**src/rtl/load_return_unit_pkg.sv**
```systemverilog
// Shared memop encodings and the per-load bookkeeping record used by the
// load return path.
package load_return_unit_pkg;

  typedef enum logic [2:0] {
    MEM_B  = 3'd0,
    MEM_H  = 3'd1,
    MEM_W  = 3'd2,
    MEM_D  = 3'd3,
    MEM_UB = 3'd4,
    MEM_UH = 3'd5,
    MEM_UW = 3'd6
  } memop_e;

  // Widest destination index a record can carry; narrower RD_W uses the low bits.
  localparam int RD_W_MAX = 8;

  typedef struct packed {
    logic [2:0]          shift;
    memop_e              memop;
    logic [RD_W_MAX-1:0] rd;
  } load_req_t;

endpackage

```
**src/rtl/load_return_unit_extend.sv**
```systemverilog
// Lane extraction and sign/zero extension of a raw doubleword read.
module load_extend
  import load_return_unit_pkg::*;
(
  input  logic [63:0] i_rdata,
  input  logic [2:0]  i_shift,
  input  memop_e      i_memop,
  output logic [63:0] o_result
);

  logic [63:0]        w_lane;
  logic signed [7:0]  w_b_s;
  logic signed [15:0] w_h_s;
  logic signed [31:0] w_w_s;

  // Bytes shifted past bit 63 fall off and read back as zero.
  assign w_lane = i_rdata >> {i_shift, 3'b000};
  assign w_b_s  = w_lane[7:0];
  assign w_h_s  = w_lane[15:0];
  assign w_w_s  = w_lane[31:0];

  always_comb begin
    o_result = '0;
    case (i_memop)
      MEM_B:   o_result = 64'(w_b_s);
      MEM_H:   o_result = 64'(w_h_s);
      MEM_W:   o_result = 64'(w_w_s);
      MEM_D:   o_result = w_lane;
      MEM_UB:  o_result = {56'd0, w_lane[7:0]};
      MEM_UH:  o_result = {48'd0, w_lane[15:0]};
      MEM_UW:  o_result = {32'd0, w_lane[31:0]};
      default: o_result = '0;
    endcase
  end

endmodule

```
**src/rtl/load_return_unit.sv**
```systemverilog
// Pairs in-order memory read responses with recorded loads, aligns the data
// and buffers one writeback result; flushed loads are dropped on return.
module load_return_unit
  import load_return_unit_pkg::*;
#(
  parameter int DEPTH = 2,
  parameter int RD_W  = 5
) (
  input  logic            clk,
  input  logic            rst,
  input  logic            req_valid,
  output logic            req_ready,
  input  logic [2:0]      req_shift,
  input  logic [2:0]      req_memop,
  input  logic [RD_W-1:0] req_rd,
  input  logic            mem_rvalid,
  output logic            mem_rready,
  input  logic [63:0]     mem_rdata,
  input  logic            flush,
  output logic            wb_valid,
  input  logic            wb_ready,
  output logic [63:0]     wb_data,
  output logic [RD_W-1:0] wb_rd,
  output logic            busy,
  output logic            err
);

  localparam int PTR_W = $clog2(DEPTH);
  localparam int CNT_W = PTR_W + 1;

  load_req_t        r_fifo [DEPTH];
  logic [PTR_W-1:0] r_wr_ptr;
  logic [PTR_W-1:0] r_rd_ptr;
  logic [CNT_W-1:0] r_count;
  logic [CNT_W-1:0] r_drop;
  logic             r_wb_valid;
  logic [63:0]      r_wb_data;
  logic [RD_W-1:0]  r_wb_rd;
  logic             r_err;

  load_req_t        w_req;
  load_req_t        w_head;
  logic [CNT_W:0]   w_occ;
  logic             w_push;
  logic             w_fire;
  logic             w_fire_drop;
  logic             w_pop;
  logic             w_fire_stray;
  logic [63:0]      w_ext;

  always_comb begin
    w_req          = '0;
    w_req.shift    = req_shift;
    w_req.memop    = memop_e'(req_memop);
    w_req.rd[RD_W-1:0] = req_rd;
  end

  // Flushed-but-outstanding loads still occupy memory-side slots.
  assign w_occ        = {1'b0, r_count} + {1'b0, r_drop};
  assign req_ready    = !flush && (w_occ < (CNT_W+1)'(DEPTH));
  assign mem_rready   = !r_wb_valid || wb_ready;
  assign w_push       = req_valid && req_ready;
  assign w_fire       = mem_rvalid && mem_rready;
  assign w_fire_drop  = w_fire && (r_drop != '0);
  assign w_pop        = w_fire && (r_drop == '0) && (r_count != '0);
  assign w_fire_stray = w_fire && (r_drop == '0) && (r_count == '0);
  assign w_head       = r_fifo[r_rd_ptr];

  load_extend u_extend (
    .i_rdata  (mem_rdata),
    .i_shift  (w_head.shift),
    .i_memop  (w_head.memop),
    .o_result (w_ext)
  );

  always_ff @(posedge clk) begin
    if (w_push) r_fifo[r_wr_ptr] <= w_req;
  end

  always_ff @(posedge clk or posedge rst) begin
    if (rst) begin
      r_wr_ptr   <= '0;
      r_rd_ptr   <= '0;
      r_count    <= '0;
      r_drop     <= '0;
      r_wb_valid <= 1'b0;
      r_wb_data  <= '0;
      r_wb_rd    <= '0;
      r_err      <= 1'b0;
    end else begin
      if (w_fire_stray) r_err <= 1'b1;
      if (flush) begin
        // Every still-queued load becomes a pending drop, net of this cycle's response.
        r_rd_ptr   <= r_wr_ptr;
        r_count    <= '0;
        r_drop     <= r_drop + r_count - CNT_W'(w_pop) - CNT_W'(w_fire_drop);
        r_wb_valid <= 1'b0;
      end else begin
        if (w_push) r_wr_ptr <= r_wr_ptr + 1'b1;
        if (w_pop)  r_rd_ptr <= r_rd_ptr + 1'b1;
        r_count <= r_count + CNT_W'(w_push) - CNT_W'(w_pop);
        r_drop  <= r_drop - CNT_W'(w_fire_drop);
        if (w_pop) begin
          r_wb_valid <= 1'b1;
          r_wb_data  <= w_ext;
          r_wb_rd    <= w_head.rd[RD_W-1:0];
        end else if (wb_ready) begin
          r_wb_valid <= 1'b0;
        end
      end
    end
  end

  assign wb_valid = r_wb_valid;
  assign wb_data  = r_wb_data;
  assign wb_rd    = r_wb_rd;
  assign err      = r_err;
  assign busy     = (r_count != '0) || (r_drop != '0) || r_wb_valid;

endmodule

```
**config.mk**
```make
export PLATFORM = ihp-sg13g2
export DESIGN_NAME = load_return_unit
export DESIGN_NICKNAME = d
export VERILOG_FILES = /design/src/rtl/load_return_unit_pkg.sv /design/src/rtl/load_return_unit_extend.sv /design/src/rtl/load_return_unit.sv
export SDC_FILE = /design/constraint.sdc
export NUM_CORES = 1
export LEC_CHECK = 0
export ABC_AREA = 1
export BUFFER_PORTS_ARGS = -buffer_cell sg13g2_buf_2
export CAP_MARGIN = 20
export CORE_AREA = 18 18 193 196
export DETAILED_ROUTE_END_ITERATION = 8
export DIE_AREA = 0 0 211 214
export PLACE_DENSITY = 0.68
export SLEW_MARGIN = 10
export SYNTH_ARGS = -nofsm -noshare
export SYNTH_HDL_FRONTEND = slang
export SYNTH_SLANG_ARGS = --single-unit
```
**constraint.sdc**
```tcl
create_clock -name clk -period 1.9 [get_ports clk]
set_input_delay 0.095 -clock clk [delete_from_list [all_inputs] [get_ports clk]]
set_output_delay 0.095 -clock clk [all_outputs]
set_load 0.1 [all_outputs]
```
# ---- Word level (Yosys, flattened, before mapping)
# Memory sizes are Yosys's and may differ from the RTL's.
# Cells that the tools add are included.
dict set report word_totals {
  register_bits 77
  ram_bits 22
  wordCells 58
  n_memories 1
}
dict set report classes {
  addsub 9
  order_cmp 1
  n_eq_ne 6
  shift 1
  mux 10
  bitwise 1
  n_reduce_logical 21
}
# name words width rd rd_ports_with_merged_regs wr line_no
set mem_list {}
lappend mem_list {r_fifo 2 11 1 0 1 load_return_unit.sv:31} ;# load_req_t r_fifo [DEPTH];
# operator count
set ops {}
lappend ops {{$pmux 64 s7} 1}
lappend ops {{$shr 64x6->64} 1}
lappend ops {{$eq 3x3->1 const B} 3}
lappend ops {{$sub 2x1->2} 4}
lappend ops {{$logic_and 1x1->1} 7}
lappend ops {{$mux 1} 7}
lappend ops {{$eq 3x2->1 const B} 2}
lappend ops {{$reduce_bool 2->1} 3}
lappend ops {{$logic_not 2->1} 2}
lappend ops {{$mux 2} 2}
lappend ops {{$reduce_and 2->1} 2}
lappend ops {{$add 2x2->3} 1}
lappend ops {{$eq 3x1->1 const B} 1}
lappend ops {{$logic_not 3->1} 1}
lappend ops {{$logic_or 1x1->1} 3}
lappend ops {{$lt 3x2->1 const B} 1}
lappend ops {{$reduce_bool 3->1} 1}
lappend ops {{$add 1x1->1 const B} 2}
lappend ops {{$add 2x1->2} 1}
lappend ops {{$add 2x2->2} 1}
lappend ops {{$logic_not 1->1} 2}
lappend ops {{$not 1->1} 1}

# ---- Logic depth before layout (Yosys ltp)
# Gate-level depths: netlist (run 1).
dict set report depth {
  ltp_word 8
  depth_mapped 15
}

# ---- Cells and area by module
# From an unflattened synthesis (run 1), not the netlist that was laid out.
dict set report hier_totals {
  cells_unflattened 787
  hier_area_um2 11508.7
}
# mod n_inst cells_per_inst area_per_inst_um2
set modules_own_cells {}
lappend modules_own_cells {load_return_unit 1 327 7420.9}
lappend modules_own_cells {load_extend 1 460 4087.8}

# ---- Least setup slack after synthesis (run 1)
# Ideal clock, no wire load.
dict set report synth_path {
  kind {register to register}
  start {register r_drop[0]}
  end {memory r_fifo[0][0] (netlist bit)}
  arrival_ns 1.941
  setup_slack_ns -0.171
  path_stages_with_launch 9
  path_buffers 2
  period_less_slack_ns 2.071
  path_cell_list {dfrbpq_1 -> nand2_1 -> nand2b_1 -> nor3_1 -> and2_1 -> buf_1 -> nand2_1 -> buf_1 -> o21ai_1}
}
dict set report synth_via {
  elab_chain_cells 6
}
# element line_no
set synth_lines {}
lappend synth_lines {{start, declared} load_return_unit.sv:35} ;# logic [CNT_W-1:0] r_drop;
lappend synth_lines {{start signal, assigned} load_return_unit.sv:96} ;# r_drop <= r_drop + r_count - CNT_W'(w_pop) - CNT_W'(w_fire_drop);
lappend synth_lines {{start signal, assigned} load_return_unit.sv:102} ;# r_drop <= r_drop - CNT_W'(w_fire_drop);
lappend synth_lines {{$add 2x2->3} load_return_unit.sv:59} ;# assign w_occ = {1'b0, r_count} + {1'b0, r_drop};
lappend synth_lines {{$lt 3x2->1} load_return_unit.sv:60} ;# assign req_ready = !flush && (w_occ < (CNT_W+1)'(DEPTH));
lappend synth_lines {{$logic_and 1x1->1} load_return_unit.sv:60}
lappend synth_lines {{named net req_ready} load_return_unit.sv:12} ;# output logic req_ready,
lappend synth_lines {{$logic_and 1x1->1} load_return_unit.sv:62} ;# assign w_push = req_valid && req_ready;
lappend synth_lines {{$mux 1} load_return_unit.sv:77} ;# if (w_push) r_fifo[r_wr_ptr] <= w_req;
lappend synth_lines {{$mux 1 (not written as such)} load_return_unit.sv:77}
lappend synth_lines {{end, declared} load_return_unit.sv:31}
# The timed path passes the listed nets, and every way through them passes these cells.

# ---- Worst setup path after layout (run 1)
dict set report layout_path {
  start {register r_rd_ptr}
  end {register r_wb_data[62], in the netlist wb_data[62]}
}
dict set report layout_via {
  elab_chain_cells 3
  word_cells_on_any_way 10
  classes_between {eq/ne: 6; shift: 1; mux: 1; reduce/logical: 1; memory: 1}
}
# element line_no
set layout_lines {}
lappend layout_lines {{start, declared} load_return_unit.sv:33} ;# logic [PTR_W-1:0] r_rd_ptr;
lappend layout_lines {{start signal, assigned} load_return_unit.sv:94} ;# r_rd_ptr <= r_wr_ptr;
lappend layout_lines {{start signal, assigned} load_return_unit.sv:100} ;# if (w_pop) r_rd_ptr <= r_rd_ptr + 1'b1;
lappend layout_lines {{$mem_v2 2x11 *} -}
lappend layout_lines {{$shr 64x6->64 (tied with other cells)} load_return_unit_extend.sv:17} ;# assign w_lane = i_rdata >> {i_shift, 3'b000};
lappend layout_lines {{$pmux 64 s7 *} load_return_unit_extend.sv:24} ;# case (i_memop)
lappend layout_lines {{end signal, assigned} load_return_unit.sv:105} ;# r_wb_data <= w_ext;
lappend layout_lines {{end, declared} load_return_unit.sv:37} ;# logic [63:0] r_wb_data;
# Mark *: on every way between the ends. The rest lies on a longest branch, timed or not.
# A chain may end at the register's enable or synchronous reset.

==> out/summary.txt, run 1 <==
Metal4 usage - 0.388%
Critical Path RT - 2.08 ns
Detail Route Antenna Nets - 0
max_cap viols - 0
max-fanout violation count - 1
Placer Congestion - 0.517
Rows - 46
n_taps - 0
slowest stage cell, crit path - dfrbpq_2
first-pass GRT wire length - 45600 um
Clock Sinks - 99
static leakage - 1060 nW
total power divided by cell area - 939 mW/mm^2
share of cells above drive strength 1 - 24.7%
RSZ-0062 raised after global routing - no
cell internal pwr - 7.43 mW
largest net degree at the start of global routing - 17
clock slew at reported path FFs - 0.03 ns
synthesized cell area - 0.0121 mm^2
fin crit share - 90.5%
area delta synth->final - 21.7%
CTS tree - built
CP peak stage delay - 0.23 ns
WL per Instance - 26.4 um
Die ar. - 0.0452 mm^2
Crit Path Class - reg -> reg
setup TNS - 0 ns
share of power burned in registers - 32.5%
multi-input gate area in the final layout - 0.00598 mm^2
grt total ovfl - 0
post-synth cell types - 28
area leader, netlist - dfrbpq_1
critical path arrival - 1.90 ns
DRT Pass-1 Iters - 5
Syn Inst Count - 881
worst slew pin tran - 0.410 ns
Sw Pwr - 6.37 mW
Main synth FF type - dfrbpq_1
Setup Skew - 0.00855 ns
I/O Buffers - 154
nets@finish - 1215
Max Root-Sink Buffers - 2
fmax - 0.582 GHz
commonest non-fill, non-tap cell in the layout - buf_2
setup bufs post-CTS - 0
Ys Warns - 1
vias in the first global route - 6683
xor/xnor cell area share of the yosys netlist - 0.601%
Seq/Total Area, Yosys - 40.2%
FF/Latch Area - 0.00485 mm^2
slew margin rel. - 83.6%
failing checks - fanout limit
Critical Path Start Type - flip-flop
Die Wd - 211 um
Post-Layout Cell Count - 1145
worst-path maximum fanout - 8
DP HPWL - 25000 um
Metal2 WL - 16100 um
min-delay worst type - in -> reg
Worst Path Buf+Inv - 5
post-layout min period - 1.72 ns
Die H - 214 um
Top delay family on crit path - simple AND/OR/NAND/NOR gates
Max Transition Viols Final - 0
Final Setup Violations - 0
syn_area_per_cell - 13.7 um^2
DR WL Metal4 - 1120 um
Max IR drop VDD - 31.6 mV
post-synthesis simple-gate area fraction - 31.5%
Total GRT Usage - 8.91%
largest family of logic cells by synthesized area - simple AND/OR/NAND/NOR gates
DR iter-0 viols - 439
H-tree lvl count - 4
Synth area leaders - dfrbpq_1 (40%), o21ai_1 (9.1%), nand2_1 (7.2%)
Comb power frac - 53.4%
DRC - 0
endpoint class of the critical path - flip-flop
Synth top area share - 40.2%
Metal3 Resource Use GR - 13.7%
drt via density - 5.73
antenna violations before repair - 0
routed wl Metal3 - 12900 um
Root Driver - buf_8
wirelength, routed - 30200 um
Starting Density - 39.8%
Yosys reg bits - 99
Core Box Area - 0.0304 mm^2
placed cells - 1103
most frequent cells in the layout - buf_2 (177), o21ai_1 (121), nand2_1 (118)
status - finished, violations left
diode count - 0
Fillers - 1893
GRT Max-Usage Layer - Metal2
crit-path cells - buf_2, nand2_2, nand2_2, buf_1, inv_4, nand2b_1, nand3_1, nand3_1, nand3_1, nand2_2, buf_8, buf_1, nor3_1, nor2b_1
detailed-route via count - 6564
clock network power share - 14.2%
CTS buffer count - 17
Fin. Hold Viols - 0
Metal2 Resource Use GR - 22.7%
Clock Latency Late Sink - 0.31 ns
mux cell area share after synthesis - 0%
IO Count - 155
sw frac - 46.1%
Compound-Gate Fraction of Synth Area - 17.3%
## metal layers
metal / vias to the layer above / part of all wire, %
Metal5: - / 0.073
Metal2: 2937 / 53
Metal1: 3471 / -
Metal3: 149 / 43
Metal4: 7 / 3.7
## repair_timing
item | CTS | global route
hold endpoints to repair | 25 | 0
hold buffers | 12 | 0
gates resized for setup | 0 | 6
endpoints found under the setup margin | 0 | 20
## metrics by stage
step	area (um^2)	power (mW)	worst slack (ns)	hold WS [ns]	util, %
floorplan	12300	10.5	0.00343	0.219	-
global placement	13700	11.8	0.144	0.275	45.0
detailed placement	13700	11.8	0.0736	0.281	45.0
CTS	14700	13.8	0.0682	0.0407	48.3
global route	14700	14.6	0.0507	0.0513	48.4
finish	14700	13.8	0.180	0.0588	48.4
## cells by family after synthesis
kind of cell	count (synthesis)
xor gates and xnor gates	5
and+or+nand+nor	418
AOI/OAI and AO/OA	224
buffers and inverters	134
DFF	99
other	1
## area by class of cell
cell class,count,area share (%)
Clock buffer,17,5.10
Clock inverter,13,0.482
Inverter,68,2.70
Multi-Input combinational cell,647,40.7
Sequential cell,99,33.0
Tie cell,22,1.09
Timing Repair Buffer,279,16.9
## cells in the mapped netlist, types with 8 or more instances
master	n
a21o_1	11
a21oi_1	84
a22oi_1	8
and2_1	9
buf_1	24
buf_2	20
buf_8	13
dfrbpq_1	99
inv_1	61
nand2_1	119
nand2_2	8
nand2b_1	56
nand3_1	61
nor2_1	79
nor2b_2	31
nor3_1	11
nor3_2	33
o21ai_1	121
## worst min-delay path: cells and delay by family
kind	cells	cell delay [ns]
AOI/OAI and AO/OA	1	0.07
buffers and inverters	1	0.05
and+or+nand+nor	1	0.10
## power groups by stage
stage / logic, mW / registers (mW) / clock network [mW]
after floorplan: 3.67 / 6.78 / 0
after global placement: 7.24 / 4.52 / 0
after detailed placement: 7.32 / 4.52 / 0
after CTS: 7.35 / 4.50 / 1.99
after global routing: 7.92 / 4.57 / 2.06
final: 7.37 / 4.48 / 1.95
## registers in the layout, indices dropped and copies added (netlist names)
name      cells
r_count       2
r_fifo       22
r_rd_ptr      1
r_drop        2
wb_rd         5
wb_data      64
wb_valid      1
r_wr_ptr      1
err           1
## final timing paths
kind                               end  depth (start not counted)  slack [ns]      from
min reg2reg                        err                          1        0.29       err
max reg2reg                wb_data[62]                         14        0.18  r_rd_ptr
max                        wb_data[62]                         14        0.18  r_rd_ptr
max in group asynchronous  wb_data[25]                          4        1.21       rst
min in group asynchronous  wb_data[20]                          2        0.14       rst
min                           wb_valid                          3        0.06  wb_ready
Note: power is estimated with default switching activity, not from simulation.
==> run 2: changes to the inputs <==
- PLACE_DENSITY: 0.68 -> 0.7
- clock period: 1.9 -> 1.42 ns (I/O delays scaled with it)
==> out/summary.txt, run 2 (synthesized netlist as in run 1, its figures left out) <==
status - finished, violations left
failing checks - fanout limit, setup timing
DP HPWL - 26200 um (+4.6%)
DRC - 0 (unchanged)
Setup Skew - 0.00600 ns (-0.00255 ns)
diode count - 0 (unchanged)
Util after Layout - 54.9% (+6.5 points)
clock slew at reported path FFs - 0.03 ns (about the same)
Critical Path Start Type - flip-flop
Die ar. - 0.0452 mm^2 (unchanged)
critical path arrival - 1.62 ns (-0.28 ns)
Max IR drop VDD - 28.3 mV (-11%)
Comb power frac - 59.3% (+5.9 points)
sw frac - 43.6% (-2.5 points)
static leakage - 975 nW (-7.6%)
Placer Congestion - 0.515 (-0.31%)
Final Setup Violations - 6 (+6)
Die Wd - 211 um (unchanged)
multi-input gate area in the final layout - 0.00625 mm^2 (+4.5%)
crit-path cells - inv_4, nand2_2, nand2_2, buf_8, inv_8, nand2b_1, nand3_1, nand3_1, nand3_1, nand2_2, buf_8, buf_2, nor3_2, nor2b_2
fin crit share - 101% (+10 points)
Core Box Area - 0.0304 mm^2 (unchanged)
endpoint class of the critical path - flip-flop
Total GRT Usage - 9.31% (+0.40 points)
Rows - 46 (unchanged)
Clock Latency Late Sink - 0.30 ns (about the same)
Fillers - 1762 (-6.9%)
most frequent cells in the layout - buf_2 (185), o21ai_1 (121), buf_1 (113)
max-fanout violation count - 1 (unchanged)
CTS tree - built
Critical Path RT - 1.61 ns (-0.47 ns)
IO Count - 155 (unchanged)
area delta synth->final - 38.1%
Crit Path Class - reg -> reg
Max Root-Sink Buffers - 2 (unchanged)
detailed-route via count - 7006 (+6.7%)
Final Worst Setup Slack - -0.0133 ns (-0.194 ns)
Detail Route Antenna Nets - 0 (unchanged)
DRT Pass-1 Iters - 5 (unchanged)
clock network power share - 12.4% (-1.8 points)
commonest non-fill, non-tap cell in the layout - buf_2
post-layout min period - 1.43 ns (-0.286 ns)
largest net degree at the start of global routing - 17 (unchanged)
worst slew pin tran - 0.258 ns (-0.153 ns)
I/O Buffers - 154 (unchanged)
Root Driver - buf_8
first-pass GRT wire length - 47900 um (+5.1%)
setup TNS - -0.0459 ns (-0.0459 ns)
share of cells above drive strength 1 - 33.1% (+8.4 points)
cell internal pwr - 12.0 mW (+61%)
FF/Latch Area - 0.00485 mm^2 (about the same)
DR WL Metal4 - 1330 um (+19%)
Max Transition Viols Final - 0 (unchanged)
Clock Sinks - 99 (unchanged)
Metal2 WL - 17800 um (+10%)
WL per Instance - 26.1 um (-1.3%)
H-tree lvl count - 4 (unchanged)
DR iter-0 viols - 595 (+36%)
max_cap viols - 0 (unchanged)
n_taps - 0 (unchanged)
RSZ-0062 raised after global routing - yes
vias in the first global route - 7092 (+6.1%)
min-delay worst type - in -> reg
share of power burned in registers - 28.4% (-4.1 points)
CP peak stage delay - 0.24 ns (about the same)
Starting Density - 39.8% (unchanged)
total power divided by cell area - 1270 mW/mm^2 (+35%)
Die H - 214 um (unchanged)
Sw Pwr - 9.24 mW (+45%)
routed wl Metal3 - 13300 um (+2.6%)
Top delay family on crit path - simple AND/OR/NAND/NOR gates
drt via density - 5.64 (-1.6%)
antenna violations before repair - 0 (unchanged)
max reg flops - 64 (unchanged)
wirelength, routed - 32400 um (+7.1%)
Worst Path Buf+Inv - 5 (unchanged)
nets@finish - 1312 (+8.0%)
worst-path maximum fanout - 6 (-2)
fmax - 0.698 GHz (+20%)
slew margin rel. - 89.7% (+6.1 points)
Fin. Hold Viols - 0 (unchanged)
slowest stage cell, crit path - dfrbpq_2
CTS buffer count - 17 (unchanged)
grt total ovfl - 0 (unchanged)
## run 2: changes by cell type in the layout (fill, tap and decap cells not counted), sizes merged
cell / previous run / this run
buf: 284 / 380
dlygate4sd3: 12 / 13
## run 2: tightest hold or removal path, cell delays in order
cell     delay, ns
buf_2         0.06
and2_2        0.11
xnor2_1       0.06
## run 2: layer usage
| metal | part of all wire [%] | GRT usage [%] |
|---|---|---|
| Metal4 | 4.1 | 0.538 |
| Metal5 | 0 | 0 |
| Metal2 | 55 | 24.1 |
| Metal3 | 41 | 13.9 |
## run 2: final cells by class
| class | instances | share of cell area [%] |
|---|---|---|
| timing repair buffer | 376 | 25.0 |
| inverter | 68 | 2.57 |
| clock inverter | 13 | 0.424 |
| sequential | 99 | 29.1 |
| clock buffer | 17 | 4.49 |
| tie | 22 | 0.957 |
| multi-input combinational | 647 | 37.5 |
## run 2: metrics by stage
stage	worst slack (ns)	power [mW]	std cells	cell area [um^2]	hold WS [ns]
2_1_floorplan	-0.243	14.0	902	12400	0.195
3_3_place_gp	-0.0341	17.0	1170	14700	0.265
3_5_place_dp	-0.0788	17.1	1170	14700	0.269
4_1_cts	0.00132	19.8	1213	15800	0.0553
5_1_grt	-0.0779	22.2	1242	16700	0.0258
6_report	-0.0133	21.2	1242	16700	0.0417
## run 2: path summary, 6_finish.rpt
kind / cells after the start / end / startpoint / slack, ns
min: 3 / r_wr_ptr / req_valid / 0.04
min in group asynchronous: 3 / wb_data[21] / rst / 0.41
max: 14 / wb_data[61] / r_rd_ptr / -0.01
min reg2reg: 1 / err / err / 0.28
max reg2reg: 14 / wb_data[61] / r_rd_ptr / -0.01
max in group asynchronous: 5 / wb_data[2] / rst / 0.50
## run 2: power by group through the flow
| stage | clock [mW] | combinational (mW) | sequential [mW] |
|---|---|---|---|
| floorplan | 0 | 4.95 | 9.07 |
| global placement | 0 | 10.9 | 6.05 |
| detailed placement | 0 | 11.1 | 6.06 |
| CTS | 2.66 | 11.1 | 6.04 |
| global route | 2.75 | 13.4 | 6.13 |
| finish | 2.62 | 12.6 | 6.01 |
## run 2: repair_timing
action / in CTS / in global routing
endpoints found under the setup margin: 38 / 63
resized for setup: 2 / 115
hold buffers: 13 / 0
setup buffers: 0 / 29
pin swaps: 0 / 61
endpoints found under the hold margin: 26 / 0
==> run 3: changes to the inputs <==
- CORE_AREA: 18 18 193 196 -> 18 18 189 192
- DIE_AREA: 0 0 211 214 -> 0 0 207 210
- PLACE_DENSITY: 0.7 -> 0.71
- SYNTH_HIERARCHICAL: default -> 1
==> out/summary.txt, run 3 <==
endpoint class of the critical path - flip-flop
Seq/Total Area, Yosys - 42.1% (+2.0 points)
syn_area_per_cell - 14.6 um^2 (+6.7%)
largest net degree at the start of global routing - 17 (unchanged)
Die ar. - 0.0435 mm^2 (-3.7%)
Post-Layout Cell Count - 1155 (-7.0%)
Fillers - 1605 (-8.9%)
critical path arrival - 1.74 ns (+0.12 ns)
FF-to-FF Start - r_rd_ptr
grt total ovfl - 0 (unchanged)
Critical Path RT - 1.60 ns (about the same)
CP startpoint - r_rd_ptr
diode count - 0 (unchanged)
worst slew pin tran - 0.250 ns (-0.00748 ns)
DRC - 0 (unchanged)
static leakage - 928 nW (-4.9%)
Max IR drop VDD - 24.5 mV (-13%)
Critical Path Start Type - flip-flop
status - finished, violations left
Worst R2R Setup Slack - -0.14 ns (-0.13 ns)
Yosys reg bits - 99 (unchanged)
placed cells - 1086 (-7.2%)
post-synth cell types - 30 (+7.1%)
Placer Congestion - 0.511 (-0.74%)
DP HPWL - 24900 um (-4.8%)
commonest non-fill, non-tap cell in the layout - buf_2
hold path start - mem_rvalid
Main synth FF type - dfrbpq_1
Synth top area share - 42.1% (+2.0 points)
DR iter-0 viols - 415 (-30%)
Root Driver - buf_8
IO Count - 155 (unchanged)
area delta synth->final - 41.0%
DRT Pass-1 Iters - 5 (unchanged)
nets@finish - 1225 (-6.6%)
post-layout min period - 1.56 ns (+0.125 ns)
I/O Buffers - 154 (unchanged)
total power divided by cell area - 1310 mW/mm^2 (+3.3%)
share of cells above drive strength 1 - 29.9% (-3.2 points)
Detail Route Antenna Nets - 0 (unchanged)
wirelength, routed - 30600 um (-5.3%)
Syn Inst Count - 787 (-11%)
worst-path maximum fanout - 8 (+2)
max_cap viols - 0 (unchanged)
WL per Instance - 26.5 um (+1.8%)
Synth area leaders - dfrbpq_1 (42%), mux2_1 (13%), nand2_1 (9.0%)
top cells by count, synth - nand2_1 (143), dfrbpq_1 (99), o21ai_1 (95)
antenna violations before repair - 0 (unchanged)
most common cell in the netlist - nand2_1
CTS tree - built
max reg flops - 64 (unchanged)
Final Worst Setup Slack - -0.139 ns (-0.125 ns)
slew margin rel. - 90.0% (+0.30 points)
n_taps - 0 (unchanged)
most frequent cells in the layout - buf_2 (191), nand2_1 (122), buf_1 (116)
Clock Sinks - 99 (unchanged)
Ys Warns - 4 (+3)
fin crit share - 110% (+8.8 points)
failing checks - fanout limit, setup timing
Final Setup Violations - 56 (+50)
Die H - 210 um (-1.9%)
clock slew at reported path FFs - 0.03 ns (about the same)
Max Transition Viols Final - 0 (unchanged)
synthesized cell area - 0.0115 mm^2 (-4.7%)
Total GRT Usage - 9.25% (-0.061 points)
Setup Skew - 0.00708 ns (+0.00108 ns)
Core Box Area - 0.0290 mm^2 (-4.6%)
Starting Density - 39.7% (-0.052 points)
first-pass GRT wire length - 46100 um (-3.7%)
Fin. Hold Viols - 0 (unchanged)
Rows - 45 (-2.2%)
Crit Path Class - reg -> reg
H-tree lvl count - 4 (unchanged)
detailed-route via count - 6758 (-3.5%)
min-delay worst type - in -> reg
CTS buffer count - 17 (unchanged)
max-fanout violation count - 1 (unchanged)
vias in the first global route - 6559 (-7.5%)
drt via density - 5.85 (+3.7%)
fmax - 0.642 GHz (-8.1%)
area leader, netlist - dfrbpq_1
RSZ-0062 raised after global routing - yes
setup TNS - -4.17 ns (-4.13 ns)
Post-Place Setup Slack - -0.151 ns (-0.0718 ns)
hold_ws - 0.0610 ns (+0.0193 ns)
Max Root-Sink Buffers - 2 (unchanged)
Die Wd - 207 um (-1.9%)
Clock Latency Late Sink - 0.30 ns (about the same)
run 3: cell types whose count changed in the layout (fill, tap and decap cells not counted), moves of 15 or more:
cell / previous run / this run
a21oi_1: 56 / 36
mux2_1: 0 / 78
nor2b_2: 32 / 0
inv_1: 71 / 56
o21ai_1: 121 / 95
nor3_2: 39 / 6
nor2_1: 69 / 31
run 3: what timing repair did:
| action | in CTS | in global routing |
|---|---|---|
| hold buffers | 13 | 0 |
| resized for setup | 47 | 76 |
| setup buffers | 18 | 14 |
| hold endpoints to repair | 24 | 0 |
| setup endpoints to repair | 63 | 65 |
| pin swaps | 18 | 34 |
run 3: power breakdown:
| part | total (mW) | internal (mW) | switching, mW |
|---|---|---|---|
| combinational | 12.9 | 5.23 | 7.71 |
| sequential | 5.80 | 5.34 | 0.456 |
| clock | 2.57 | 1.71 | 0.851 |
| total | 21.3 | 12.3 | 9.02 |
run 3: layout make-up:
class	count	area, um^2	share of cell area [%]
Clock buffer	17	749	4.62
Clock inverter	13	70.8	0.436
Inverter	52	314	1.93
Multi-Input combinational cell	573	5990	36.9
Sequential cell	99	4860	29.9
Tie cell	22	160	0.984
Timing Repair Buffer	379	4090	25.2
run 3: worst max-delay path: stages, from the launching register on:
cell	delay, ns
dfrbpq_2	0.19
mux2_2	0.20
buf_8	0.11
nand2_2	0.04
nand3_1	0.12
nand3_1	0.10
a21oi_2	0.08
nor2_2	0.14
buf_8	0.13
buf_8	0.08
nand3_1	0.10
mux2_1	0.14
run 3: logic make-up (layout without fill, tap and decap cells):
kind of cell / Yosys count / in the layout / share of synthesized area [%]
compound gates: 162 / 162 / 13.1
xor+xnor: 5 / 5 / 0.631
buf+inv: 114 / 461 / 7.93
flops: 99 / 99 / 42.1
mux: 83 / 83 / 13.1
other cells: 1 / 22 / 0.0631
simple gates: 323 / 323 / 23.1
run 3: routing by layer:
metal	vias up	GRT usage, %	wire [um]
Metal1	3425	-	-
Metal5	-	0	14
Metal2	3065	24.1	16800
Metal3	266	13.7	12300
Metal4	2	0.200	1520
run 3: final timing paths:
path                       depth (start not counted)           to
max                                               11  wb_data[59]
min in group asynchronous                          2  wb_data[13]
min                                                4          err
min reg2reg                                        2     wb_rd[0]
max in group asynchronous                          5  wb_data[58]
max reg2reg                                       11  wb_data[59]
run 3: through the flow:
| stage | util (%) | power [mW] | area (um^2) |
|---|---|---|---|
| 2_1_floorplan | - | 13.4 | 11700 |
| 3_5_place_dp | 49.2 | 16.9 | 14300 |
| 5_1_grt | 56.0 | 22.5 | 16200 |
| 3_3_place_gp | 49.2 | 16.8 | 14300 |
| 6_report | 56.0 | 21.3 | 16200 |
| 4_1_cts | 54.1 | 20.3 | 15700 |
